$ cat config.mk
export PLATFORM = ihp-sg13g2
export DESIGN_NAME = game_engine_flat
export DESIGN_NICKNAME = d
export VERILOG_FILES = /design/src/rtl/game_if.sv /design/src/rtl/game_engine.sv /design/src/flat_wrapper.sv
export SDC_FILE = /design/constraint.sdc
export NUM_CORES = 1
export LEC_CHECK = 0
export BUFFER_PORTS_ARGS = -buffer_cell sg13g2_buf_2
export CAP_MARGIN = 20
export CORE_MARGIN = 22
export CORE_UTILIZATION = 50
export CTS_CLUSTER_SIZE = 8
export DETAILED_ROUTE_END_ITERATION = 6
export HOLD_SLACK_MARGIN = 0.06
export PLACE_DENSITY = 0.79
export SLEW_MARGIN = 20
export SYNTH_ARGS = -nofsm -noshare
export SYNTH_HDL_FRONTEND = slang
export SYNTH_SLANG_ARGS = --single-unit
$ cat constraint.sdc
create_clock -name clk -period 3.3 [get_ports clk]
set_input_delay 0.33 -clock clk [delete_from_list [all_inputs] [get_ports clk]]
set_output_delay 0.33 -clock clk [all_outputs]
set_load 0.02 [all_outputs]
$ cat src/rtl/game_if.sv
// Control/status bundle between a game_engine and whatever drives it.
interface game_if #(
    parameter int WIDTH   = 3,
    parameter int SCORE_W = 4,
    parameter int GAME_W  = 4
);
    logic               EN;
    logic [1:0]         CTRL;
    logic               INIT;
    logic [WIDTH-1:0]   init_val;
    logic [WIDTH-1:0]   count;
    logic               WINNER;
    logic               LOSER;
    logic               GAMEOVER;
    logic [SCORE_W-1:0] winner_score;
    logic [SCORE_W-1:0] loser_score;
    logic [1:0]         WHO;
    logic [GAME_W-1:0]  winner_games;
    logic [GAME_W-1:0]  loser_games;

    modport master (
        output EN, CTRL, INIT, init_val,
        input  count, WINNER, LOSER, GAMEOVER, winner_score, loser_score,
               WHO, winner_games, loser_games
    );
    modport slave (
        input  EN, CTRL, INIT, init_val,
        output count, WINNER, LOSER, GAMEOVER, winner_score, loser_score,
               WHO, winner_games, loser_games
    );
endinterface

$ cat src/rtl/game_engine.sv
// Up/down counter game: edge-scored WINNER/LOSER conditions, a game ends when
// either score hits WIN_LIMIT, with saturating per-side games-won tallies.
module game_engine #(
    parameter int WIDTH     = 3,
    parameter int SCORE_W   = 4,
    parameter int WIN_LIMIT = 15,
    parameter int GAME_W    = 4
) (
    input  logic   clk,
    input  logic   rst,
    game_if.slave  bus
);
    typedef enum logic [1:0] {S_IDLE, S_ROUND, S_OVER} state_t;

    state_t             r_state, w_state_nxt;
    logic [WIDTH-1:0]   r_count, w_count_nxt, w_step;
    logic [SCORE_W-1:0] r_wscore, r_lscore, w_wscore_nxt, w_lscore_nxt;
    logic [1:0]         r_who, w_who_nxt;
    logic [GAME_W-1:0]  r_wgames, r_lgames, w_wgames_nxt, w_lgames_nxt;
    logic               r_wprev, r_lprev;
    logic               w_winner, w_loser, w_w_hit, w_l_hit;

    assign w_winner = (r_state == S_ROUND) && (r_count == {WIDTH{1'b1}});
    assign w_loser  = (r_state == S_ROUND) && (r_count == '0);
    assign w_w_hit  = w_winner && !r_wprev;
    assign w_l_hit  = w_loser && !r_lprev;

    always_comb begin
        w_step = r_count;
        case (bus.CTRL)
            2'b00:   w_step = r_count + WIDTH'(1);
            2'b01:   w_step = r_count + WIDTH'(2);
            2'b10:   w_step = r_count - WIDTH'(1);
            default: w_step = r_count - WIDTH'(2);
        endcase
    end

    always_comb begin
        w_state_nxt  = r_state;
        w_count_nxt  = r_count;
        w_wscore_nxt = r_wscore;
        w_lscore_nxt = r_lscore;
        w_who_nxt    = r_who;
        w_wgames_nxt = r_wgames;
        w_lgames_nxt = r_lgames;
        case (r_state)
            S_IDLE, S_OVER: begin
                if (bus.INIT) begin
                    w_state_nxt  = S_ROUND;
                    w_count_nxt  = bus.init_val;
                    w_wscore_nxt = '0;
                    w_lscore_nxt = '0;
                    w_who_nxt    = 2'b00;
                end
            end
            S_ROUND: begin
                if (bus.INIT)    w_count_nxt = bus.init_val;
                else if (bus.EN) w_count_nxt = w_step;
                // Conditions are mutually exclusive, so only one side can score.
                if (w_w_hit) begin
                    w_wscore_nxt = r_wscore + SCORE_W'(1);
                    if (r_wscore == SCORE_W'(WIN_LIMIT - 1)) begin
                        w_state_nxt  = S_OVER;
                        w_who_nxt    = 2'b10;
                        w_wgames_nxt = (r_wgames == {GAME_W{1'b1}}) ? r_wgames
                                                                     : r_wgames + GAME_W'(1);
                    end
                end else if (w_l_hit) begin
                    w_lscore_nxt = r_lscore + SCORE_W'(1);
                    if (r_lscore == SCORE_W'(WIN_LIMIT - 1)) begin
                        w_state_nxt  = S_OVER;
                        w_who_nxt    = 2'b01;
                        w_lgames_nxt = (r_lgames == {GAME_W{1'b1}}) ? r_lgames
                                                                     : r_lgames + GAME_W'(1);
                    end
                end
            end
            default: w_state_nxt = S_IDLE;
        endcase
    end

    always_ff @(posedge clk) begin
        if (rst) begin
            r_state  <= S_IDLE;
            r_count  <= '0;
            r_wscore <= '0;
            r_lscore <= '0;
            r_who    <= 2'b00;
            r_wgames <= '0;
            r_lgames <= '0;
            r_wprev  <= 1'b0;
            r_lprev  <= 1'b0;
        end else begin
            r_state  <= w_state_nxt;
            r_count  <= w_count_nxt;
            r_wscore <= w_wscore_nxt;
            r_lscore <= w_lscore_nxt;
            r_who    <= w_who_nxt;
            r_wgames <= w_wgames_nxt;
            r_lgames <= w_lgames_nxt;
            // Flags are zero outside ROUND, which also clears them on game start.
            r_wprev  <= w_winner;
            r_lprev  <= w_loser;
        end
    end

    assign bus.count        = r_count;
    assign bus.WINNER       = w_winner;
    assign bus.LOSER        = w_loser;
    assign bus.GAMEOVER     = (r_state == S_OVER);
    assign bus.winner_score = r_wscore;
    assign bus.loser_score  = r_lscore;
    assign bus.WHO          = r_who;
    assign bus.winner_games = r_wgames;
    assign bus.loser_games  = r_lgames;
endmodule
$ cat src/flat_wrapper.sv
// flat-port wrapper written by rule: the top's interface ports become plain ports
module game_engine_flat 
#(
    parameter int WIDTH     = 3,
    parameter int SCORE_W   = 4,
    parameter int WIN_LIMIT = 15,
    parameter int GAME_W    = 4
)
  (clk, rst, bus_EN, bus_CTRL, bus_INIT, bus_init_val, bus_count, bus_WINNER, bus_LOSER, bus_GAMEOVER, bus_winner_score, bus_loser_score, bus_WHO, bus_winner_games, bus_loser_games);
  game_if #(.WIDTH(WIDTH), .SCORE_W(SCORE_W), .GAME_W(GAME_W)) bus_i ();
  input  logic clk;
  input  logic rst;
  input wire logic [$bits(bus_i.EN)-1:0] bus_EN;
  input wire logic [$bits(bus_i.CTRL)-1:0] bus_CTRL;
  input wire logic [$bits(bus_i.INIT)-1:0] bus_INIT;
  input wire logic [$bits(bus_i.init_val)-1:0] bus_init_val;
  output wire logic [$bits(bus_i.count)-1:0] bus_count;
  output wire logic [$bits(bus_i.WINNER)-1:0] bus_WINNER;
  output wire logic [$bits(bus_i.LOSER)-1:0] bus_LOSER;
  output wire logic [$bits(bus_i.GAMEOVER)-1:0] bus_GAMEOVER;
  output wire logic [$bits(bus_i.winner_score)-1:0] bus_winner_score;
  output wire logic [$bits(bus_i.loser_score)-1:0] bus_loser_score;
  output wire logic [$bits(bus_i.WHO)-1:0] bus_WHO;
  output wire logic [$bits(bus_i.winner_games)-1:0] bus_winner_games;
  output wire logic [$bits(bus_i.loser_games)-1:0] bus_loser_games;
  assign bus_i.EN = bus_EN;
  assign bus_i.CTRL = bus_CTRL;
  assign bus_i.INIT = bus_INIT;
  assign bus_i.init_val = bus_init_val;
  assign bus_count = bus_i.count;
  assign bus_WINNER = bus_i.WINNER;
  assign bus_LOSER = bus_i.LOSER;
  assign bus_GAMEOVER = bus_i.GAMEOVER;
  assign bus_winner_score = bus_i.winner_score;
  assign bus_loser_score = bus_i.loser_score;
  assign bus_WHO = bus_i.WHO;
  assign bus_winner_games = bus_i.winner_games;
  assign bus_loser_games = bus_i.loser_games;
  game_engine #(.WIDTH(WIDTH), .SCORE_W(SCORE_W), .WIN_LIMIT(WIN_LIMIT), .GAME_W(GAME_W)) u_core (.clk(clk), .rst(rst), .bus(bus_i));
endmodule
==> results.cfg, run 1 <==
[run]
cap_viol_max_count = 0

[placement]
dpl.cell_count = 214
port_buffers = 32
post_dp_cell_area_um2 = 2988
gp_congestion = 0.5029
dp_hpwl_um = 3982

[drt]
routed.top_layer = Metal4
detail_route.wl_per_cell_um = 22.04
wl_metal4_um = 115
via_per_inst = 5.815
wl_metal2_um = 2749
wl_metal3_um = 2028
drtAntennaViolNets = 0
drt_wl_total_um = 4893
firstDrtPassIters = 4
dr.first_iter.drc_count = 112
vias = 1291
drcViolationCount = 0

[clock_network]
cts-root-buf = buf_4
cts.sinks = 25
ctsLongestPathBuffers = 2
clock_latency_ns = 0.20
postCtsHoldBufs = 0
cts_resized = 0
numCtsBuffers = 5
clk_pin_slew_ns = 0.05
htreeDepth = 2
tritoncts = done
postCtsSetupRepairBufs = 0

[timing]
hold_violations = 0
post-route-min-period_ns = 1.461
slew_headroom = 0.8847
fin_setup_tns_ns = 0
drv_fanout = 0
timing.final.crit_share = 0.4426
fin_skew_ns = 0.004283
timing.fmax_ghz = 0.6847
tightest_slew_ns = 0.2890
maxSlewViolCount = 0
setup_viol = 0
holdWs_ns = 0.2935
rsz0062_at_grt = no

[floorplan]
io_pins = 33
dieWidth_um = 114.8
die_h_um = 114.8
initial_core_util = 0.5227
design.core.area_um2 = 4801
placementRows = 18
tap_cells = 0
die_area_um2 = 13190

[synthesis]
synth.avg_cell_area_um2 = 16.19
netlist_top_cells_area = dfrbpq_1 49%, a21oi_1 5.4%, o21ai_1 4.0%
ys.flop_type = dfrbpq_1
ys_seq_elements = 25
seq_area_frac_synth = 0.4881
yosysMostFrequentCell = dfrbpq_1
syn_area_um2 = 2509
yosysWarningCount = 1
synth_top_cell_by_area = dfrbpq_1
yosysUniqueCellTypes = 32
synthTopCellsByCount = 25 x dfrbpq_1, 15 x a21oi_1, 11 x nor2_1, 11 x o21ai_1, 10 x nand3_1
synth_top_area_frac = 0.4881
netlist_instances = 155

[grt]
grt_pass1_wl_um = 7898
grt_overflow = 0
grt_pass1_vias = 1281
grt_max_degree = 9
antenna_found_initial = 0
grt_usage = 0.05608

[finish]
fin_cells = 222
num-nets-final = 230
multiInputGateArea_um2 = 1223
drive_gt1_frac = 0.1892
fill_cells = 258
diodes = 0
stdcell_area_um2 = 3077
area_growth_pct = 22.63
regArea_um2 = 1225

[worst_setup_path]
cp_data_arrival_time_ns = 1.54
cp_common_cell = nand3_1
worst-path-max-fanout = 8
critPathRequiredTime_ns = 3.38
worstSetupEndpointType = flop
criticalPathCategory = reg -> reg
crit_slowest_cell = dfrbpq_1
path_cells = nor2b_2 -> nand3_1 -> nor3_2 -> buf_1 -> nand3_1 -> mux2_1
start_kind = flop
critPathMaxStageDelay_ns = 0.26

[power_and_ir_drop]
finalPower_mw = 0.5973
total_leakage_power_nw = 119.1
ir_drop_v = 0.002032
powerDensity_nw_per_um2 = 194.1

[hold_path]
hp-class = in -> reg

[run_status]
status = complete, no violations
==> layout by cell type (no fill, tap or decap), types with 6 or more instances in the layout <==
cell type	n
dfrbpq_1	25
o21ai_1	11
tiehi	25
nor3_1	6
nand2b_1	6
nand2_1	9
a21oi_1	15
buf_2	32
inv_1	9
nor2_1	11
nor2b_1	8
and2_1	8
nand3_1	10
==> power by group <==
group / internal [mW] / total [mW] / switching [mW]
clock network: 0.0588 / 0.127 / 0.0682
registers: 0.415 / 0.420 / 0.00423
logic: 0.0202 / 0.0507 / 0.0305
total: 0.494 / 0.597 / 0.103
==> worst max-delay path, delay by kind of cell (launching register included) <==
| family | cells | cell delay, ns |
|---|---|---|
| mux | 1 | 0.15 |
| simple gates | 4 | 0.78 |
| flops | 1 | 0.26 |
| buf+inv | 1 | 0.17 |
==> layer usage <==
layer / vias to the layer above / GRT usage
Metal5: - / 0
Metal4: 0 / 0
Metal3: 36 / 0.08254
Metal2: 577 / 0.1507
Metal1: 678 / -
==> registers in the layout (all words and copies together), names as in the netlist <==
| name | cells |
|---|---|
| u_core.bus.count | 3 |
| u_core.r_wprev | 1 |
| u_core.bus.loser_score | 4 |
| u_core.bus.winner_score | 4 |
| u_core.r_lprev | 1 |
| u_core.bus.winner_games | 4 |
| u_core.r_state | 2 |
| u_core.bus.loser_games | 4 |
| u_core.bus.WHO | 2 |
==> stage by stage <==
stage                     setup slack (ns)    util
after floorplan                      2.002       -
after global placement               1.943  0.6224
after detailed placement             1.869  0.6224
after CTS                            1.846  0.6410
after global routing                 1.716  0.6410
final                                1.839  0.6410
==> worst paths after layout <==
check        slack [ns]                         end  depth (start not counted)                       start
max                1.84  u_core.bus.winner_games[2]                          6           u_core.r_state[0]
min                0.29  u_core.bus.winner_games[3]                          2                         rst
min reg2reg        0.34  u_core.bus.winner_games[1]                          2  u_core.bus.winner_games[1]
max reg2reg        1.84  u_core.bus.winner_games[2]                          6           u_core.r_state[0]
==> cells by family (layout without fill, tap and decap cells) <==
kind of cell	count (synthesis)	in the layout	synth area share
AOI/OAI and AO/OA	34	34	0.1330
xor gates and xnor gates	6	6	0.03471
buffers and inverters	8	51	0.02169
DFF	25	25	0.4881
muxes	4	4	0.02965
other	1	25	0.002892
and+or+nand+nor	77	77	0.2900
==> final cells by class <==
| type | count | area share |
|---|---|---|
| Timing Repair Buffer | 37 | 0.1061 |
| Inverter | 6 | 0.01061 |
| Clock inverter | 3 | 0.005307 |
| Tie cell | 25 | 0.05896 |
| Clock buffer | 5 | 0.02358 |
| Multi-Input combinational cell | 121 | 0.3974 |
| Sequential cell | 25 | 0.3980 |
(Power assumes the default switching activity.)
==> run 2: changes to the inputs <==
Clock period 3.3 ns to 1.5 ns, I/O delays scaled along.
==> run 2 against run 1 <==
Net effect: global-route usage is 0.15 points lower; sequential share of layout area decreased by 0.19 points; register-to-register slack got worse by 1.7 ns; worst setup slack worse by 1.7 ns; worst hold slack lost 0.17 ns; design area up 0.47%; critical path depth did not move; wire length fell by 2.5%; core utilization grew 0.30 points; clock skew up 0.0012 ns; clock power grew 120%; largest cell class unchanged.
==> results.cfg, run 2 (synthesis gave the netlist of run 1 again) <==
[run_status]
status = complete, no violations

[drt]
firstDrtPassIters = 4
wl_metal4_um = 76
detail_route.wl_per_cell_um = 21.29
wl_metal3_um = 2072
via_per_inst = 5.692
drt_wl_total_um = 4769
vias = 1275
drcViolationCount = 0
dr.first_iter.drc_count = 74
wl_metal2_um = 2620
drtAntennaViolNets = 0

[floorplan]
die_area_um2 = 13190
placementRows = 18
dieWidth_um = 114.8
die_h_um = 114.8
initial_core_util = 0.5227
tap_cells = 0
design.core.area_um2 = 4801
io_pins = 33

[finish]
layout_commonest_cell = buf_2
diodes = 0
fill_cells = 253
layout_common_cells = 32 x buf_2, 25 x dfrbpq_1, 25 x tiehi
num-nets-final = 232
drive_gt1_frac = 0.1875
stdcell_area_um2 = 3092
area_growth_pct = 23.21

[hold_path]
holdPathStages = 2
hp-class = in -> reg

[power_and_ir_drop]
ir_drop_v = 0.004438
total_leakage_power_nw = 119.7
powerDensity_nw_per_um2 = 425.2

[clock_network]
postCtsHoldBufs = 0
postCtsSetupRepairBufs = 0
cts_resized = 0
clock_latency_ns = 0.20
numCtsBuffers = 5
htreeDepth = 2
cts.sinks = 25
tritoncts = done
clk_pin_slew_ns = 0.05
cts-root-buf = buf_4
ctsLongestPathBuffers = 2

[timing]
timing.fmax_ghz = 0.7623
rsz0062_at_grt = no
setup_viol = 0
hold_violations = 0
maxSlewViolCount = 0
fin_setup_tns_ns = 0
fin_skew_ns = 0.005456
tightest_slew_ns = 0.2934
drv_fanout = 0
timing.final.crit_share = 0.8746
post-route-min-period_ns = 1.312
slew_headroom = 0.8830

[run]
cap_viol_max_count = 0

[placement]
gp_congestion = 0.5029
port_buffers = 32
post_dp_cell_area_um2 = 3003
dp_hpwl_um = 3797

[grt]
grt_max_degree = 9
grt_pass1_vias = 1340
grt_usage = 0.05454
grt_pass1_wl_um = 7653
grt_overflow = 0
antenna_found_initial = 0

[worst_setup_path]
rrSetupSlack_ns = 0.19
critPathRequiredTime_ns = 1.59
criticalPathCategory = reg -> reg
start_kind = flop
cp_data_arrival_time_ns = 1.40
worst-path-max-fanout = 8
worstSetupEndpointType = flop
r2r_cells = 6
run 2: cell count changes in the layout (fill, tap and decap cells not counted):
cell and change:
buf_1 +2
run 2: routing by layer:
| layer | up-vias | track usage | part of all wire |
|---|---|---|---|
| Metal1 | 684 | - | - |
| Metal2 | 565 | 0.1428 | 0.55 |
| Metal3 | 26 | 0.08254 | 0.43 |
| Metal4 | 0 | 0.0007536 | 0.016 |
| Metal5 | - | 0 | 0 |
run 2: final timing paths:
check | end | startpoint
max | u_core.bus.WHO[0] | u_core.r_state[0]
min | u_core.bus.loser_games[0] | rst
max reg2reg | u_core.bus.WHO[0] | u_core.r_state[0]
min reg2reg | u_core.bus.winner_score[2] | u_core.bus.winner_score[2]
run 2: through the flow:
stage / std cells / power [mW] / worst slack, ns / hold WS (ns) / utilization
floorplan: 179 / 1.009 / 0.2016 / 0.2087 / -
global placement: 216 / 1.042 / 0.2386 / 0.3151 / 0.6255
detailed placement: 216 / 1.045 / 0.2231 / 0.3253 / 0.6255
CTS: 224 / 1.321 / 0.2003 / 0.1118 / 0.6440
global route: 224 / 1.361 / 0.06016 / 0.1109 / 0.6440
finish: 224 / 1.315 / 0.1882 / 0.1196 / 0.6440
run 2: final cells by class:
| class | count | area [µm²] | share of cell area |
|---|---|---|---|
| inverters | 6 | 32.66 | 0.01056 |
| clock buffers | 5 | 72.58 | 0.02347 |
| multi-input cells | 121 | 1223 | 0.3955 |
| flip-flops and latches | 25 | 1225 | 0.3961 |
| tie cells | 25 | 181.4 | 0.05869 |
| clock inverters | 3 | 16.33 | 0.005282 |
| repair buffers | 39 | 341.1 | 0.1103 |
run 2: where the power goes:
part / internal [mW] / switching (mW)
sequential: 0.914 / 0.00944
combinational: 0.0451 / 0.0666
clock: 0.129 / 0.150
total: 1.09 / 0.226
run 2: critical path, stage by stage (launching register included):
cell      delay, ns
dfrbpq_1       0.26
nor2b_2        0.23
nand3_1        0.15
buf_1          0.14
or3_2          0.19
a221oi_1       0.13
a21o_1         0.09
